File: src/rtl/uart_hex_rx.sv
// 8N1 UART receiver that parses "hex digits + CR" lines into a 32-bit word.
// Define UART_HEX_RX_LOWER_EN to accept lowercase 'a'-'f' as hex digits.
module uart_hex_rx #(
  parameter int CLK_DIV    = 10416,
  parameter int MAX_DIGITS = 8
) (
  input  logic        clk,
  input  logic        rst,
  input  logic        rxd,
  output logic [31:0] word,
  output logic        word_vld,
  output logic [3:0]  ndigits,
  output logic        err,
  output logic        busy
);

  localparam int              CNT_W     = $clog2(CLK_DIV);
  localparam logic [CNT_W-1:0] HALF_LOAD = CNT_W'(CLK_DIV / 2 - 1);
  localparam logic [CNT_W-1:0] FULL_LOAD = CNT_W'(CLK_DIV - 1);
  localparam logic [CNT_W-1:0] CNT_ZERO  = CNT_W'(0);
  localparam logic [CNT_W-1:0] CNT_ONE   = CNT_W'(1);
  localparam logic [3:0]       MAX_CNT   = 4'(MAX_DIGITS);
  localparam logic [7:0]       CHAR_CR   = 8'h0D;
  localparam logic [7:0]       CHAR_LF   = 8'h0A;

  typedef enum logic [1:0] {IDLE, START, DATA, STOP} state_t;

  // Returns {is_digit, nibble} for one received character.
  function automatic logic [4:0] hex_decode(input logic [7:0] c);
    hex_decode = 5'b0_0000;
    if (c >= 8'h30 && c <= 8'h39) begin
      hex_decode = {1'b1, c[3:0]};
    end else if (c >= 8'h41 && c <= 8'h46) begin
      hex_decode = {1'b1, c[3:0] + 4'd9};
`ifdef UART_HEX_RX_LOWER_EN
    end else if (c >= 8'h61 && c <= 8'h66) begin
      hex_decode = {1'b1, c[3:0] + 4'd9};
`endif
    end else begin
      hex_decode = 5'b0_0000;
    end
  endfunction

  state_t           state_q;
  logic [CNT_W-1:0] cnt_q;
  logic [2:0]       bit_q;
  logic [7:0]       shift_q;
  logic             rxd_s1_q, rxd_s2_q;
  logic [1:0]       settle_q;
  logic             armed_q;
  logic [31:0]      acc_q;
  logic [3:0]       dcnt_q;
  logic             discard_q;
  logic [31:0]      word_q;
  logic [3:0]       ndigits_q;
  logic             word_vld_q, err_q;

  logic [4:0]       hex_d;
  logic             edge_d;

  // The synchroniser resets high, so a fall is only trusted once the line has
  // genuinely been observed high after reset or after the previous start edge.
  assign hex_d  = hex_decode(shift_q);
  assign edge_d = armed_q & ~rxd_s2_q;

  // Receiver FSM, character parser and registered outputs.
  always_ff @(posedge clk or posedge rst) begin
    if (rst) begin
      state_q    <= IDLE;
      cnt_q      <= CNT_ZERO;
      bit_q      <= 3'd0;
      shift_q    <= 8'h00;
      rxd_s1_q   <= 1'b1;
      rxd_s2_q   <= 1'b1;
      settle_q   <= 2'd0;
      armed_q    <= 1'b0;
      acc_q      <= 32'h0000_0000;
      dcnt_q     <= 4'd0;
      discard_q  <= 1'b0;
      word_q     <= 32'h0000_0000;
      ndigits_q  <= 4'd0;
      word_vld_q <= 1'b0;
      err_q      <= 1'b0;
    end else begin
      rxd_s1_q   <= rxd;
      rxd_s2_q   <= rxd_s1_q;
      word_vld_q <= 1'b0;
      err_q      <= 1'b0;
      if (settle_q != 2'd2) begin
        settle_q <= settle_q + 2'd1;
      end
      case (state_q)
        IDLE: begin
          if (edge_d) begin
            state_q <= START;
            cnt_q   <= HALF_LOAD;
            armed_q <= 1'b0;
          end else if (settle_q == 2'd2 && rxd_s2_q) begin
            armed_q <= 1'b1;
          end
        end
        START: begin
          if (cnt_q == CNT_ZERO) begin
            state_q <= rxd_s2_q ? IDLE : DATA;
            cnt_q   <= FULL_LOAD;
            bit_q   <= 3'd0;
          end else begin
            cnt_q <= cnt_q - CNT_ONE;
          end
        end
        DATA: begin
          if (cnt_q == CNT_ZERO) begin
            shift_q <= {rxd_s2_q, shift_q[7:1]};
            cnt_q   <= FULL_LOAD;
            bit_q   <= bit_q + 3'd1;
            if (bit_q == 3'd7) begin
              state_q <= STOP;
            end
          end else begin
            cnt_q <= cnt_q - CNT_ONE;
          end
        end
        STOP: begin
          if (cnt_q == CNT_ZERO) begin
            state_q <= IDLE;
            if (!rxd_s2_q) begin
              err_q     <= 1'b1;
              acc_q     <= 32'h0000_0000;
              dcnt_q    <= 4'd0;
              discard_q <= 1'b0;
            end else if (discard_q) begin
              if (shift_q == CHAR_CR) begin
                acc_q     <= 32'h0000_0000;
                dcnt_q    <= 4'd0;
                discard_q <= 1'b0;
              end
            end else if (hex_d[4]) begin
              if (dcnt_q == MAX_CNT) begin
                err_q     <= 1'b1;
                discard_q <= 1'b1;
              end else begin
                acc_q  <= {acc_q[27:0], hex_d[3:0]};
                dcnt_q <= dcnt_q + 4'd1;
              end
            end else if (shift_q == CHAR_CR) begin
              if (dcnt_q != 4'd0) begin
                word_q     <= acc_q;
                ndigits_q  <= dcnt_q;
                word_vld_q <= 1'b1;
              end
              acc_q     <= 32'h0000_0000;
              dcnt_q    <= 4'd0;
              discard_q <= 1'b0;
            end else if (shift_q != CHAR_LF) begin
              err_q  <= 1'b1;
              acc_q  <= 32'h0000_0000;
              dcnt_q <= 4'd0;
            end
          end else begin
            cnt_q <= cnt_q - CNT_ONE;
          end
        end
        default: begin
          state_q <= IDLE;
        end
      endcase
    end
  end

  assign word     = word_q;
  assign word_vld = word_vld_q;
  assign ndigits  = ndigits_q;
  assign err      = err_q;
  assign busy     = (state_q != IDLE);

endmodule

File: config.mk
export PLATFORM = asap7
export DESIGN_NAME = uart_hex_rx
export DESIGN_NICKNAME = d
export VERILOG_FILES = /design/src/rtl/uart_hex_rx.sv
export SDC_FILE = /design/constraint.sdc
export NUM_CORES = 1
export LEC_CHECK = 0
export BUFFER_PORTS_ARGS = -buffer_cell BUFx4_ASAP7_75t_R
export CORE_MARGIN = 1
export CORE_UTILIZATION = 40
export CORNER = TC
export CTS_CLUSTER_DIAMETER = 15
export DETAILED_ROUTE_END_ITERATION = 12
export PLACE_DENSITY_LB_ADDON = 0.1
export SLEW_MARGIN = 20
export SYNTH_ARGS = -nofsm -noshare
export SYNTH_HDL_FRONTEND = slang
export SYNTH_SLANG_ARGS = --single-unit
File: constraint.sdc
# times in ps, capacitances in fF
create_clock -name clk -period 720 [get_ports clk]
set_clock_uncertainty 10 [all_clocks]
set_input_delay 144 -clock clk [delete_from_list [all_inputs] [get_ports clk]]
set_output_delay 144 -clock clk [all_outputs]
set_load 3 [all_outputs]
File: asap7_excerpts/config.mk
# From asap7/config.mk (excerpt)
# A value set with ?= is a default, which the design's own settings replace.
export DONT_USE_CELLS          = *x1p*_ASAP7* *xp*_ASAP7*
export DONT_USE_CELLS          += SDF* ICG*
export PLACE_DENSITY ?= 0.60
export MIN_ROUTING_LAYER       ?= M2
export MIN_CLK_ROUTING_LAYER   ?= M4
export MAX_ROUTING_LAYER       ?= M7
File: asap7_excerpts/tech.lef
# From asap7/lef/asap7_tech_1x_201209.lef (excerpt)
LAYER M1
  TYPE ROUTING ;
  DIRECTION VERTICAL ;
  PITCH 0.036 ;
  WIDTH 0.018 ;
END M1
LAYER M2
  TYPE ROUTING ;
  DIRECTION HORIZONTAL ;
  WIDTH 0.018 ;
  PITCH 0.045 0.036 ;
END M2
LAYER M3
  TYPE ROUTING ;
  DIRECTION VERTICAL ;
  PITCH 0.036 ;
  WIDTH 0.018 ;
END M3
LAYER M4
  TYPE ROUTING ;
  DIRECTION HORIZONTAL ;
  PITCH 0.048 ;
  WIDTH 0.024 ;
END M4
LAYER M5
  TYPE ROUTING ;
  DIRECTION VERTICAL ;
  PITCH 0.048 ;
  WIDTH 0.024 ;
END M5
LAYER M6
  TYPE ROUTING ;
  DIRECTION HORIZONTAL ;
  PITCH 0.064 ;
  WIDTH 0.032 ;
END M6
LAYER M7
  TYPE ROUTING ;
  DIRECTION VERTICAL ;
  PITCH 0.064 ;
  WIDTH 0.032 ;
  TYPE ROUTING ;
  DIRECTION VERTICAL ;
END M7
# From asap7/lef/asap7sc7p5t_28_R_1x_220121a.lef (excerpt)
SITE asap7sc7p5t
  CLASS CORE ;
  SIZE 0.054 BY 0.270 ;
END asap7sc7p5t
File: asap7_excerpts/setRC.tcl
# From asap7/setRC.tcl (excerpt)
# Resistance in kohm and capacitance in fF, per um of wire. Final timing uses extracted values instead.
set_layer_rc -layer M2 -resistance 4.62311E-02 -capacitance 1.84542E-01
set_layer_rc -layer M3 -resistance 3.63251E-02 -capacitance 1.53955E-01
set_layer_rc -layer M4 -resistance 2.03083E-02 -capacitance 1.89434E-01
set_layer_rc -layer M5 -resistance 1.93005E-02 -capacitance 1.71593E-01
set_layer_rc -layer M6 -resistance 1.18619E-02 -capacitance 1.76146E-01
set_layer_rc -layer M7 -resistance 1.25311E-02 -capacitance 1.47030E-01
set_wire_rc -signal -resistance 3.23151E-02 -capacitance 1.73323E-01
set_wire_rc -clock -resistance 5.13971E-02 -capacitance 1.44549E-01
File: asap7_excerpts/cells.lib
/* An excerpt, not the whole library; the values are those that the flow read. It holds, for a
   selection of cell families, the type with the most instances after synthesis of run 1. It also
   covers part of the worst setup path after synthesis of run 1. Some of that path's arcs have their
   delay table, in full. Where several tables fit an arc's edges, the slowest sets its delay; tables
   that set no delay on this path are left out. Further tables are examples, with their first few
   index points only. All files have the units and conditions of the first. Everything else is left
   out. */
/* asap7/lib/NLDM/asap7sc7p5t_INVBUF_RVT_TT_nldm_220122.lib.gz */
library (asap7sc7p5t_INVBUF_RVT_TT_nldm_211120) {
  delay_model : table_lookup;
  capacitive_load_unit (1,ff);
  leakage_power_unit : "1pW";
  time_unit : "1ps";
  voltage_unit : "1V";
  nom_temperature : 25;
  nom_voltage : 0.7;
  operating_conditions (PVT_0P7V_25C) {
    process : 1;
    temperature : 25;
    voltage : 0.7;
  }
  cell (INVx1_ASAP7_75t_R) {
    area : 0.04374;
    leakage_power () {
      value : 51.1588;
    }
    pin (Y) {
      direction : output;
      function : "!A";
    }
    pin (A) {
      direction : input;
      capacitance : 0.619928;
      rise_capacitance : 0.619928;
      fall_capacitance : 0.619647;
    }
  }
}
/* asap7/lib/NLDM/asap7sc7p5t_OA_RVT_TT_nldm_211120.lib.gz */
library (asap7sc7p5t_OA_RVT_TT_nldm_211120) {
  lu_table_template (delay_template_7x7_x1) {
    variable_1 : input_net_transition;
    variable_2 : total_output_net_capacitance;
  }
  cell (OA21x2_ASAP7_75t_R) {
    area : 0.10206;
    leakage_power () {
      value : 177.822;
    }
    pin (Y) {
      direction : output;
      function : "(A1 * B) + (A2 * B)";
      timing () {
        related_pin : "B";
        timing_sense : positive_unate;
        timing_type : combinational;
        when : "(A1 * !A2)";
        cell_rise (delay_template_7x7_x1) {
          index_1 ("5, 10, 20, 40, 80, 160, 320");
          index_2 ("1.44, 2.88, 5.76, 11.52, 23.04, 46.08, 92.16");
          values ( \
            "21.7928, 25.4705, 31.8497, 43.6419, 66.6094, 112.272, 203.448", \
            "22.9436, 26.6196, 33.0126, 44.8115, 67.7867, 113.45, 204.626", \
            "25.2324, 28.9025, 35.2839, 47.0827, 70.0692, 115.737, 206.917", \
            "29.2952, 33.0099, 39.4472, 51.2875, 74.2873, 119.955, 211.137", \
            "35.3927, 39.2085, 45.718, 57.6294, 80.7269, 126.425, 217.599", \
            "43.9124, 47.909, 54.5765, 66.5786, 89.7647, 135.739, 226.766", \
            "55.1543, 59.5648, 66.5564, 78.8002, 101.9, 147.681, 239.123" \
          );
        }
      }
    }
    pin (A1) {
      direction : input;
      capacitance : 0.554684;
      rise_capacitance : 0.547145;
      fall_capacitance : 0.554684;
    }
    pin (A2) {
      direction : input;
      capacitance : 0.584891;
      rise_capacitance : 0.583924;
      fall_capacitance : 0.584891;
    }
    pin (B) {
      direction : input;
      capacitance : 0.572654;
      rise_capacitance : 0.572654;
      fall_capacitance : 0.565111;
    }
  }
}
/* asap7/lib/NLDM/asap7sc7p5t_SEQ_RVT_TT_nldm_220123.lib */
library (asap7sc7p5t_SEQ_RVT_TT_nldm_220123) {
  lu_table_template (delay_template_7x7) {
    variable_1 : input_net_transition;
    variable_2 : total_output_net_capacitance;
  }
  power_lut_template (passive_power_template_7x1) {
    variable_1 : input_transition_time;
  }
  cell (DFFASRHQNx1_ASAP7_75t_R) {
    area : 0.37908;
    leakage_power () {
      value : 288.555;
    }
    pin (QN) {
      direction : output;
      function : "IQN";
      timing () {
        related_pin : "CLK";
        timing_sense : non_unate;
        timing_type : rising_edge;
        cell_fall (delay_template_7x7) {
          index_1 ("5, 10, 20, 40, 80, 160, 320");
          index_2 ("0.72, 1.44, 2.88, 5.76, 11.52, 23.04, 46.08");
          values ( \
            "52.3163, 58.133, 67.2161, 80.6453, 102.26, 141.037, 216.121", \
            "54.0278, 59.8579, 68.9454, 82.3745, 103.994, 142.767, 217.848", \
            "57.3852, 63.2169, 72.3062, 85.7377, 107.359, 146.133, 221.215", \
            "63.0432, 68.8819, 77.9739, 91.4094, 113.046, 151.79, 226.828", \
            "71.2421, 77.1001, 86.1947, 99.6339, 121.274, 160.028, 235.072", \
            "82.509, 88.3227, 97.4044, 110.844, 132.466, 171.227, 246.26", \
            "97.6352, 103.419, 112.47, 125.896, 147.549, 186.348, 261.403" \
          );
        }
      }
    }
    pin (CLK) {
      direction : input;
      capacitance : 0.462899;
      rise_capacitance : 0.462899;
      fall_capacitance : 0.461096;
      internal_power () {
        when : "(!D * !RESETN * !SETN * !QN)";
        rise_power (passive_power_template_7x1) {
          index_1 ("5, 10, 20");
          values ( \
            "0.267014, 0.264108, 0.259228" \
          );
        }
      }
    }
    pin (D) {
      direction : input;
      capacitance : 0.561679;
      rise_capacitance : 0.561679;
      fall_capacitance : 0.558755;
    }
    pin (RESETN) {
      direction : input;
      capacitance : 0.73979;
      rise_capacitance : 0.73979;
      fall_capacitance : 0.737324;
    }
    pin (SETN) {
      direction : input;
      capacitance : 1.07945;
      rise_capacitance : 1.07724;
      fall_capacitance : 1.07945;
    }
    ff (IQN,IQNN) {
      clear : "!SETN";
      clocked_on : "CLK";
      next_state : "!D";
      preset : "!RESETN";
    }
  }
}
/* asap7/lib/NLDM/asap7sc7p5t_SIMPLE_RVT_TT_nldm_211120.lib.gz */
library (asap7sc7p5t_SIMPLE_RVT_TT_nldm_211120) {
  lu_table_template (delay_template_7x7_x1) {
    variable_1 : input_net_transition;
    variable_2 : total_output_net_capacitance;
  }
  power_lut_template (power_template_7x7_x1) {
    variable_1 : input_transition_time;
    variable_2 : total_output_net_capacitance;
  }
  cell (NAND2x1_ASAP7_75t_R) {
    area : 0.08748;
    leakage_power () {
      value : 91.2355;
    }
    pin (Y) {
      direction : output;
      function : "(!A) + (!B)";
    }
    pin (A) {
      direction : input;
      capacitance : 0.990183;
      rise_capacitance : 0.990183;
      fall_capacitance : 0.953971;
    }
    pin (B) {
      direction : input;
      capacitance : 0.990331;
      rise_capacitance : 0.988843;
      fall_capacitance : 0.990331;
    }
  }
  cell (NOR2x1_ASAP7_75t_R) {
    area : 0.08748;
    leakage_power () {
      value : 82.0628;
    }
    pin (Y) {
      direction : output;
      function : "(!A * !B)";
      internal_power () {
        related_pin : "B";
        rise_power (power_template_7x7_x1) {
          index_1 ("5, 10, 20");
          index_2 ("0.72, 1.44, 2.88");
          values ( \
            "0.228081, 0.232551, 0.235763", \
            "0.22085, 0.227728, 0.229636", \
            "0.215885, 0.21955, 0.223622" \
          );
        }
      }
    }
    pin (A) {
      direction : input;
      capacitance : 1.00136;
      rise_capacitance : 0.963743;
      fall_capacitance : 1.00136;
    }
    pin (B) {
      direction : input;
      capacitance : 1.01718;
      rise_capacitance : 1.01718;
      fall_capacitance : 1.01471;
    }
  }
  cell (OR2x2_ASAP7_75t_R) {
    area : 0.08748;
    pin (Y) {
      direction : output;
      function : "(A) + (B)";
      timing () {
        related_pin : "A";
        timing_sense : positive_unate;
        timing_type : combinational;
        cell_fall (delay_template_7x7_x1) {
          index_1 ("5, 10, 20, 40, 80, 160, 320");
          index_2 ("1.44, 2.88, 5.76, 11.52, 23.04, 46.08, 92.16");
          values ( \
            "23.2918, 26.7255, 32.4017, 42.4112, 61.4513, 99.0137, 173.956", \
            "24.6665, 28.09, 33.7801, 43.8243, 62.8844, 100.444, 175.38", \
            "27.2694, 30.695, 36.3814, 46.4346, 65.4767, 103.042, 177.969", \
            "31.9169, 35.3714, 41.1203, 51.1075, 70.1353, 107.706, 182.579", \
            "38.7276, 42.3863, 48.3044, 58.5858, 77.6791, 115.239, 190.132", \
            "48.0485, 51.9842, 58.2556, 68.774, 88.0652, 125.72, 200.74", \
            "60.8858, 65.2665, 72.0401, 82.9915, 102.564, 140.017, 214.952" \
          );
        }
      }
    }
    pin (A) {
      direction : input;
      capacitance : 0.506717;
      rise_capacitance : 0.495458;
      fall_capacitance : 0.506717;
    }
    pin (B) {
      direction : input;
      capacitance : 0.520764;
      rise_capacitance : 0.520764;
      fall_capacitance : 0.519559;
    }
  }
}
Word level (Yosys, flattened, before mapping)
Index checks and enable logic that the tools add are counted.
{"block": "op_classes", "addsub": 5, "n_lt_le_gt_ge": 4, "n_eq_ne": 18, "muxes": 51, "n_bitwise": 4, "reduce_logical": 18}
{"cell": "$mux 32", "n": 7}
{"cell": "$mux 14", "n": 3}
{"cell": "$pmux 14 s3", "n": 1}
{"cell": "$mux 4", "n": 7}
{"cell": "$mux 1", "n": 21}
{"cell": "$logic_not 14->1", "n": 1}
{"cell": "$ne 2x2->1 const B", "n": 7}
{"cell": "$sub 14x1->14 const B", "n": 1}
{"cell": "$mux 2", "n": 6}
{"cell": "$mux 5", "n": 2}
{"cell": "$reduce_and 5->1", "n": 2}
{"cell": "$eq 8x4->1 const B", "n": 1}
{"cell": "$ge 8x6->1 const B", "n": 1}
{"cell": "$ge 8x7->1 const B", "n": 1}
{"cell": "$le 8x6->1 const B", "n": 1}
{"cell": "$le 8x7->1 const B", "n": 1}
{"cell": "$ne 8x4->1 const B", "n": 1}
{"cell": "$pmux 2 s4", "n": 1}
{"cell": "$reduce_and 2->1", "n": 4}
{"cell": "$reduce_and 7->1", "n": 1}
{"cell": "$eq 2x2->1 const B", "n": 3}
{"cell": "$mux 3", "n": 2}
{"cell": "$pmux 3 s2", "n": 1}
{"cell": "$reduce_bool 2->1", "n": 3}
{"cell": "17 further kinds", "n": 21}
{"block": "totals", "register_bits": 107, "output_inout_bits": 39}

Longest topological paths before layout
Gate-level depths: netlist of run 1.
{"block": "logic_depth", "word_depth": 9, "mapped_depth": 9, "depth_no_buf": 6}

Worst setup path after synthesis of run 1
Ideal clock, no wire load.
{"block": "synth_path", "kind": "register to register", "startpoint": "register shift_q[4]", "endpoint": "register dcnt_q[0]", "setup_time_ps": 18.9, "arrival_ps": 303.8, "required_time_ps": 691.1, "path_slack_ps": 387.3, "stages_incl_launch_ff": 9, "path_buffers": 2, "synth_period_minus_slack_ps": 332.7, "cell_sequence": "DFFASRHQNx1 OR2x2 OR5x1 OA31x2 OA211x2 BUFx6f BUFx3 NAND2x1 OA21x2"}
{"block": "synth_between", "elab_chain_len": 7, "elab_cells_between_ends": 18, "classes_between": "order compare: 4; eq/ne: 5; mux: 6; reduce/logical: 3"}
{"element": "from (decl)", "line": "47", "text": "logic [7:0] shift_q;"}
{"element": "from (signal assigned)", "line": "113", "text": "shift_q <= {rxd_s2_q, shift_q[7:1]};"}
{"element": "branches (longest 7 deep; another with $ge 8x7->1)"}
{"element": "to (signal assigned)", "line": "143", "text": "dcnt_q <= dcnt_q + 4'd1;"}
{"element": "to (decl)", "line": "52", "text": "logic [3:0] dcnt_q;"}
Parallel ways; which one is timed is not known.
A chain may end at the register's enable or synchronous reset.

Worst setup path in the final report of run 1
{"block": "layout_path", "startpoint": "register shift_q[1]", "endpoint": "register acc_q[23]"}
{"block": "layout_between", "elab_chain_len": 7, "elab_cells_between_ends": 18, "classes_between": "order compare: 4; eq/ne: 5; mux: 6; reduce/logical: 3"}
{"element": "branches (longest 7 deep; another with $ge 8x7->1)"}
{"element": "to (signal assigned)", "line": "142", "text": "acc_q <= {acc_q[27:0], hex_d[3:0]};"}
{"element": "to (decl)", "line": "51", "text": "logic [31:0] acc_q;"}
Parallel ways; which one is timed is not known.

Use of the excerpt's cells after synthesis of run 1
{"lib_cell": "DFFASRHQNx1", "n": 107, "area_um2": 40.562}
{"lib_cell": "NOR2x1", "n": 67, "area_um2": 5.861}
{"lib_cell": "INVx1", "n": 67, "area_um2": 2.931}
{"lib_cell": "NAND2x1", "n": 53, "area_um2": 4.636}
{"lib_cell": "OA21x2", "n": 51, "area_um2": 5.205}
{"lib_cell": "OR2x2", "n": 7, "area_um2": 0.612}
{"lib_cell": "types not in the excerpt (30)", "n": 182, "area_um2": 18.590}
{"lib_cell": "all cells", "n": 534, "area_um2": 78.397}

Slew, load and delay along the worst setup path after synthesis of run 1
Ideal clock, no wire load.
{"block": "synth_launch", "kind": "register to register", "launch_clk_at_ps": 0.0}
{"lib_cell": "DFFASRHQNx1", "pins": "CLK to QN", "edge_in_out": "rise to fall", "in_slew_ps": 0.0, "load_fF": 4.12, "arc_delay_ps": 71.3}
{"lib_cell": "OR2x2", "pins": "A to Y", "edge_in_out": "fall to fall", "in_slew_ps": 46.0, "load_fF": 1.97, "arc_delay_ps": 34.2}
{"lib_cell": "OR5x1", "pins": "D to Y", "edge_in_out": "fall to fall", "in_slew_ps": 13.9, "load_fF": 0.49, "arc_delay_ps": 45.2}
{"lib_cell": "OA31x2", "pins": "B1 to Y", "edge_in_out": "fall to fall", "in_slew_ps": 14.5, "load_fF": 3.69, "arc_delay_ps": 35.8}
{"lib_cell": "OA211x2", "pins": "A1 to Y", "edge_in_out": "fall to fall", "in_slew_ps": 20.9, "load_fF": 1.20, "arc_delay_ps": 34.8}
{"lib_cell": "BUFx6f", "pins": "A to Y", "edge_in_out": "fall to fall", "in_slew_ps": 14.8, "load_fF": 7.25, "arc_delay_ps": 22.6}
{"lib_cell": "BUFx3", "pins": "A to Y", "edge_in_out": "fall to fall", "in_slew_ps": 13.0, "load_fF": 5.92, "arc_delay_ps": 25.6}
{"lib_cell": "NAND2x1", "pins": "B to Y", "edge_in_out": "fall to rise", "in_slew_ps": 17.8, "load_fF": 0.57, "arc_delay_ps": 11.9}
{"lib_cell": "OA21x2", "pins": "B to Y", "edge_in_out": "rise to rise", "in_slew_ps": 17.1, "load_fF": 0.56, "arc_delay_ps": 22.3}
{"block": "synth_path_end", "arrival_ps": 303.8, "required_time_ps": 691.1, "path_slack_ps": 387.3}

==> results of run 1 <==
==> logic make-up after synthesis <==
logic type | after synthesis
XOR/XNOR | 7
AO/OA/AOI/OAI | 138
adder cells (fa/ha/maj) | 1
flip-flops | 107
other | 1
buffers and inverters | 95
AND/OR/NAND/NOR | 185
==> flip-flops by register name, indices dropped and copies added, names as in the netlist, 3 cells and up <==
register and cells:
word 32, shift_q 8, dcnt_q 4, acc_q 32, cnt_q 14, ndigits 4, bit_q 3
==> per-layer routing <==
metal | vias up | global-route usage [%]
M1 | 1892 | -
M2 | 2790 | 14.79
M3 | 162 | 13.10
M4 | 31 | 1.648
M5 | 3 | 1.617
M6 | 0 | 0
M7 | - | 0
==> worst max-delay path, delay by kind of cell (launching register included) <==
kind	cells	cell delay (ps)
AOI/OAI and AO/OA	4	291
buffers and inverters	2	105
DFF	1	101
and+or+nand+nor	1	18
==> worst paths after layout <==
kind | end | slack [ps] | cells after the start
min in group asynchronous | cnt_q[11] | 88 | 2
worst min register to register | rxd_s2_q | 36 | 1
worst min-delay path | rxd_s2_q | 36 | 1
worst max-delay path | acc_q[23] | 169 | 7
max in group asynchronous | shift_q[2] | 451 | 3
worst max register to register | acc_q[23] | 169 | 7
==> metrics by stage <==
step           instance area [sq um]  power [W]  setup slack (ps)
3_5_place_dp                   87.92  0.0001743             174.9
5_1_grt                        89.80  0.0002767             149.1
6_report                       89.80  0.0002655             168.5
4_1_cts                        89.80  0.0002684             167.8
2_1_floorplan                  83.03  0.0001688             156.5
3_3_place_gp                   87.92  0.0001735             181.7
==> placed cells by master (no fill, tap or decap), drive strengths merged, types with 8 or more instances in the layout <==
cell type,count
DFFASRHQN,107
AO21,51
OR3,14
AOI21,9
INV,72
AND3,15
NAND2,53
OA21,51
BUF,54
NOR2,67
TIEHI,107
AND2,14
AND4,8
==> cell type report <==
class	instances	share of cell area [%]
flip-flops and latches	107	45.17
clock buffers	10	1.218
repair buffers	44	5.017
inverters	67	3.296
clock inverters	6	0.8768
tie cells	107	5.212
multi-input cells	331	35.90
well taps	102	3.312
==> report_power, final <==
| group | switching [W] | leakage (nW) | internal [W] |
|---|---|---|---|
| Combinational | 0.0000249 | 52.8 | 0.0000206 |
| Sequential | 0.0000109 | 15.6 | 0.000114 |
| Clock | 0.0000628 | 2.02 | 0.0000323 |
==> impl_metrics.toml, run 1 <==
[timing]
slew_headroom_pct = 25.67
worstMarginPinSlew_ps = 237.9
max_freq_ghz = 1.813
slew_viol_final = 0
period_share_pct = 76.59
hold_viol = 0
fin_crit_ps = 551.5
finalSetupViolCount = 0
rsz0062_at_grt = "no"
whs_ps = 35.91
fin_tns_setup_ps = 0

[clock_network]
cts_tree = "built"
root_buffer = "BUFx4"
cts.path.max_buffers = 2
cts_resized = 0
h-tree-depth = 3
cts_buffers = 9
clk_pin_slew_worst_paths_ps = 32
clk_latency_ps = 68
hold_buffers = 0
cts_setup_buffers = 0
clkSinkCount = 107

[die]
die_h_microns = 16.00
row_count = 51
start_util_pct = 40.86
num_io_pins = 42
dieWidth_microns = 16.00
core_sq_um = 191.8
dieArea_sq_um = 256.0

[drt]
vias = 4878
ant_nets = 0
drt-total-wl_microns = 1298
top_layer_used = "M6"
vias_per_cell = 6.302
wl_per_cell_microns = 1.677
drt_iter0_markers = 109
drt-pass1-iter-count = 4
routedLengthm2_microns = 549
drc_errors = 0
dr_wl_m4_microns = 58
wl_m3_microns = 656

[yosys]
synth_comb_area_leader = "simple AND/OR/NAND/NOR gates"
yosys.cell_types.count = 36
netlist_top_cells_count = "DFFASRHQNx1, INVx1, NOR2x1"
synthAdderAreaFrac_pct = 0.1674
synth_most_common_cell = "DFFASRHQNx1"
synth-compound-area-share_pct = 18.24
synth-simple-area-share_pct = 21.28
netlist_instances = 534
synth_area_leader_cell = "DFFASRHQNx1"
yosys_warnings = 1
synthXorXnorAreaFrac_pct = 1.432
ys.flop_type = "DFFASRHQNx1"
ys_ff_latch = 107
synthTopCellsByArea = "DFFASRHQNx1, NOR2x1, OA21x2"
ys_seq_area_share_pct = 51.74
syn_area_sq_um = 78.40
syn_area_per_cell_sq_um = 0.1468
async_flop_share_pct = 100.0
synth_top_area_share_pct = 51.74

[outcome]
outcome = "complete, no violations"

[global_routing]
grt_overflow = 0
gr-usage-all-layers_pct = 6.396
grt_max_degree = 73
grt_pass1_vias = 4693
grt_pass1_wl_microns = 2203

[finish]
syn_to_final_growth_pct = 14.54
seq_area_sq_um = 40.56
antenna-diode-count = 0
utilization_pct = 46.81
layoutNonFillerInstCount = 774
nFillCells = 1034
multi_input_area_sq_um = 32.24
drive_above_1_share_pct = 21.88
nNetsFinal = 670

[worst_hold_path]
min_from = "rxd_s1_q"
worstHoldPathType = "flop to flop"

[critical_path]
startpoint = "shift_q[1]"
path_common_cell = "AO21x1"
r2r-start = "shift_q[1]"
worstSetupPathType = "flop to flop"
critPathMaxFanout = 47
slowest_delay_ps = 136
cp.arrival_ps = 605
critPathRequiredTime_ps = 774
start_kind = "flop"
worstSetupEndpointType = "flop"
critPathSlowestCell = "OA211x2"
crit_chain = "INVx1 > AO21x1 > OA31x2 > OA211x2 > BUFx3 > NOR2x1 > AO21x1"

[placed_design]
place.port_buffers = 41
place.gp.congestion = 0.5251
dp.cells = 758
dp_hpwl_microns = 885.1

[power_and_ir_drop]
leakage_nw = 70.51
p_per_area_nw_per_um2 = 2956
vdd_drop_max_v = 0.001127

[flow_run]
max_cap_violations = 0
Note: power is estimated with default switching activity, not from simulation.
==> run 2, diff against run 1 <==
- ABC_AREA: default -> 1
- clock period: 720 -> 500 ps (I/O delays scaled with it)
==> impl_metrics.toml, run 2 <==
[timing]
worstMarginPinSlew_ps = 169.1
finalSetupViolCount = 0
fin_tns_setup_ps = 0
fin_crit_ps = 426.7
setup_slack_ps = 73.31
hold_viol = 0
slew_viol_final = 0
period_share_pct = 85.34
rsz0062_at_grt = "no"
max_freq_ghz = 2.344
slew_headroom_pct = 47.15

[drt]
wl_m3_microns = 748
vias = 5279
wl_per_cell_microns = 1.699
routedLengthm2_microns = 611
drt_iter0_markers = 119
drt-pass1-iter-count = 3
dr_wl_m4_microns = 73
drt-total-wl_microns = 1458
drc_errors = 0
ant_nets = 0
vias_per_cell = 6.153

[clock_network]
cts_buffers = 9
cts_resized = 0
cts_tree = "built"
clk_latency_ps = 70
clkSinkCount = 107
hold_buffers = 0
clk_pin_slew_worst_paths_ps = 33
root_buffer = "BUFx4"
h-tree-depth = 3
cts.path.max_buffers = 2
cts_setup_buffers = 0

[finish]
layout_common_cells = "OAI21x1, INVx1, DFFASRHQNx1, TIEHIx1, NAND2x1"
final_common_cell = "OAI21x1"
nFillCells = 1139
seq_area_sq_um = 40.56
drive_above_1_share_pct = 15.33
antenna-diode-count = 0
multi_input_area_sq_um = 38.58
syn_to_final_growth_pct = 14.50
nNetsFinal = 748

[power_and_ir_drop]
power_frac_clock_pct = 31.3
p_per_area_nw_per_um2 = 4544
p_switching_w = 0.0001914
vdd_drop_max_v = 0.001818
p_int_w = 0.0002596
combPwrFrac_pct = 28.1
leakage_nw = 74.26
swShare_pct = 42.43
seq_power_share_pct = 40.7

[critical_path]
slowest_delay_ps = 87
critPathSlowestCell = "DFFASRHQNx1"
crit_family = "buffers and inverters"
crit_buf_inv = 2
crit_chain = "AND2x2 > INVx1 > BUFx4"
start_kind = "flop"
worstSetupEndpointType = "output port"
critPathMaxFanout = 10
critPathRequiredTime_ps = 390
cp.arrival_ps = 317
worstSetupPathType = "flop to output port"

[global_routing]
grt_overflow = 0
grt_max_degree = 66
grt_pass1_vias = 5242
grt_pass1_wl_microns = 2501
gr-usage-all-layers_pct = 6.717

[yosys]
yosys.cell_types.count = 27
syn_area_per_cell_sq_um = 0.1431
synth_area_leader_cell = "DFFASRHQNx1"
synthTopCellsByArea = "DFFASRHQNx1, OAI21x1, NAND2x1"
synth_top_area_share_pct = 46.79
yosys_warnings = 1
ys.flop_type = "DFFASRHQNx1"
syn_area_sq_um = 86.69
ys_ff_latch = 107
async_flop_share_pct = 100.0
synth_most_common_cell = "OAI21x1"
netlist_top_cells_count = "OAI21x1, INVx1, DFFASRHQNx1"
netlist_instances = 606
ys_seq_area_share_pct = 46.79

[die]
die_h_microns = 16.72
dieWidth_microns = 16.72
core_sq_um = 214.2
row_count = 54
dieArea_sq_um = 279.6
start_util_pct = 40.48
num_io_pins = 42

[flow_run]
max_cap_violations = 0

[outcome]
outcome = "complete, no violations"

[placed_design]
place.gp.congestion = 0.5511
pre_cts_slack_ps = 110.2
dp_hpwl_microns = 1036
place.port_buffers = 41

[worst_hold_path]
worstHoldPathType = "primary input to flop"
## run 2: cell count changes in the layout (fill, tap and decap cells not counted), sizes merged, moves of 4 or more
cell / delta
OA211: -4
AO21: -29
AND3: -11
OR3: -12
OA21: -45
OAI21: +157
XOR2: +6
NOR2: -26
BUF: +6
AND4: -8
NAND3: +7
INV: +47
NAND2: +8
## run 2: per-stage QoR
stage / instance area, sq um / power, W / hold slack (ps) / util, % / cells
global route: 99.26 / 0.0004695 / 18.54 / 46.35 / 858
CTS: 99.26 / 0.0004557 / 21.70 / 46.35 / 858
finish: 99.26 / 0.0004511 / 24.02 / 46.35 / 858
detailed placement: 97.34 / 0.0003166 / 37.88 / 45.45 / 842
global placement: 97.34 / 0.0003150 / 36.74 / 45.45 / 842
floorplan: 91.34 / 0.0003016 / 36.63 / - / 712
## run 2: final cells by class
class	instances	area share, %
Clock buffer	9	0.9254
Clock inverter	7	1.014
Inverter	113	5.053
Multi-Input combinational cell	356	38.87
Sequential cell	107	40.86
Tap cell	108	3.173
Tie cell	107	4.715
Timing Repair Buffer	51	5.391
## run 2: logic make-up (layout without fill, tap and decap cells)
family / count (synthesis) / in the layout / synth area share [%]
AND/OR/NAND/NOR: 139 / 139 / 15.44
other: 1 / 107 / 0.05045
flip-flops: 107 / 107 / 46.79
buffers and inverters: 142 / 180 / 8.661
AO/OA/AOI/OAI: 205 / 205 / 26.84
XOR/XNOR: 12 / 12 / 2.220
## run 2: worst paths after layout
path / cells past startpoint / endpoint / startpoint / slack, ps
min: 1 / rxd_s1_q / rxd / 24
max in group asynchronous: 3 / discard_q / rst / 315
max: 3 / busy / state_q[0] / 73
min in group asynchronous: 2 / word[28] / rst / 47
min reg2reg: 1 / rxd_s2_q / rxd_s1_q / 35
max reg2reg: 9 / acc_q[31] / shift_q[2] / 104
## run 2: metal layers
metal,track usage (%),vias up,share of wire (%)
M2,15.61,3032,42
M7,0,-,0
M3,13.91,149,51
M4,1.815,27,5.0
M5,1.374,0,1.6
M6,0,0,0
M1,-,2071,-
## run 2: worst reg2reg max path, stage delays in order (launching register included)
cell and delay (ps):
DFFASRHQNx1 81, INVx1 34, NAND2x1 29, OAI21x1 16, NOR2x1 18, OAI21x1 21
OAI21x1 69, BUFx6f 58, OAI21x1 30, OAI21x1 12
## run 2: power by group through the flow
stage               registers (W)  clock network (W)  logic (W)
CTS                      0.000184           0.000145   0.000128
global placement         0.000189                  0   0.000126
detailed placement       0.000189                  0   0.000127
floorplan                0.000187                  0   0.000114
finish                   0.000183           0.000141   0.000127
global route             0.000184           0.000152   0.000133
==> run 3, diff against run 2 <==
- RECOVER_POWER: default -> 100
- clock period: 500 -> 420 ps (I/O delays scaled with it)
==> impl_metrics.toml, run 3 (synthesis gave the netlist of run 2 again) <==
[die]
dieWidth_microns = 16.72
dieArea_sq_um = 279.6
row_count = 54
core_sq_um = 214.2
num_io_pins = 42
start_util_pct = 40.48
die_h_microns = 16.72

[finish]
nNetsFinal = 754
layout_common_cells = "OAI21x1, INVx1, DFFASRHQNx1, TIEHIx1, NAND2x1"
utilization_pct = 46.69
drive_above_1_share_pct = 15.61
antenna-diode-count = 0
layoutNonFillerInstCount = 864
nFillCells = 1129
final_common_cell = "OAI21x1"
syn_to_final_growth_pct = 15.34

[worst_hold_path]
worstHoldPathType = "primary input to flop"

[timing]
period_share_pct = 90.79
finalSetupViolCount = 0
fin_tns_setup_ps = 0
rsz0062_at_grt = "no"
worstMarginPinSlew_ps = 427.6
max_freq_ghz = 2.622
hold_viol = 0
fin_crit_ps = 381.3
slew_viol_final = 47
slew_headroom_pct = -33.62

[drt]
drt-pass1-iter-count = 3
drt_iter0_markers = 91
wl_per_cell_microns = 1.735
ant_nets = 0
vias = 5409
drc_errors = 0
vias_per_cell = 6.260
drt-total-wl_microns = 1499

[critical_path]
worstSetupPathType = "flop to flop"
critPathRequiredTime_ps = 462
critPathMaxFanout = 8
start_kind = "flop"
cp.arrival_ps = 423
worstSetupEndpointType = "flop"

[power_and_ir_drop]
leakage_nw = 75.01
p_per_area_nw_per_um2 = 5423
vdd_drop_max_v = 0.001904

[global_routing]
grt_pass1_wl_microns = 2530
grt_max_degree = 47
gr-usage-all-layers_pct = 6.829
grt_overflow = 0
grt_pass1_vias = 5338

[placed_design]
dp_hpwl_microns = 1069
dp.cells = 847
place.port_buffers = 41
place.gp.congestion = 0.5471

[clock_network]
clk_pin_slew_worst_paths_ps = 34
cts_tree = "built"
cts.path.max_buffers = 2
cts_buffers = 9
root_buffer = "BUFx4"
clkSinkCount = 107
h-tree-depth = 3
clk_latency_ps = 70

[outcome]
outcome = "finished, violations left"
violations = "max-slew violations"

[flow_run]
max_cap_violations = 0
-- run 3: changes by cell type in the layout (fill, tap and decap cells not counted), sizes merged --
cell,previous run,this run
CKINVDC,1,3
INV,119,117
BUF,60,66
-- run 3: through the flow --
| step | setup WS, ps | power (W) | hold slack (ps) | cell area, sq um |
|---|---|---|---|---|
| after floorplan | 78.01 | 0.0003591 | 36.63 | 91.34 |
| after global placement | 69.99 | 0.0003805 | 37.24 | 97.95 |
| after detailed placement | 64.23 | 0.0003813 | 38.51 | 97.95 |
| after CTS | 56.67 | 0.0005502 | 3.272 | 100.3 |
| after global routing | 23.02 | 0.0005635 | 16.65 | 99.99 |
| final | 38.68 | 0.0005422 | 23.13 | 99.99 |
-- run 3: final timing paths --
kind / slack, ps / depth (start not counted) / endpoint / from
worst min-delay path: 23 / 2 / rxd_s1_q / rxd
max in group asynchronous: 71 / 3 / acc_q[19] / rst
worst max-delay path: 39 / 8 / cnt_q[10] / cnt_q[0]
min in group asynchronous: 102 / 2 / acc_q[31] / rst
worst min register to register: 36 / 1 / rxd_s2_q / rxd_s1_q
worst max register to register: 39 / 8 / cnt_q[10] / cnt_q[0]
-- run 3: cell type report --
class / count / area [sq um] / share of cell area [%]
multi-input cells: 356 / 38.39 / 38.39
inverters: 113 / 4.986 / 4.987
clock inverters: 7 / 1.473 / 1.473
repair buffers: 57 / 5.832 / 5.833
tie cells: 107 / 4.680 / 4.681
flip-flops and latches: 107 / 40.56 / 40.57
well taps: 108 / 3.149 / 3.150
clock buffers: 9 / 0.9185 / 0.9186
-- run 3: layer usage --
layer  GRT usage [%]  vias to the layer above  wire, microns
M1                 -                     2084              -
M2             15.97                     3151            638
M3             14.16                      144            775
M4             1.605                       30             59
M5             1.504                        0             25
M6                 0                        0              0
M7                 0                        -              0
-- run 3: power by group --
group          switching (W)  leakage (nW)  total (W)  internal, W
Sequential         0.0000192          15.6   0.000217     0.000198
Clock               0.000118          2.16   0.000171    0.0000522
Combinational      0.0000927          57.2   0.000154    0.0000616
Total               0.000230          75.0   0.000542     0.000312
-- run 3: worst max-delay path, cell delays in order (launching register included) --
cell,delay [ps]
DFFASRHQNx1,84
NAND2x1,40
NOR2x2,30
NAND3x2,27
NOR3x1,43
NAND2x1,47
INVx1,36
OA21x2,33
NOR2x1,10
-- run 3: repair_timing --
item,4_1_cts,5_1_grt
hold endpoints to repair,0,1
resized for setup,0,0
hold buffers,0,1
setup buffers,0,0
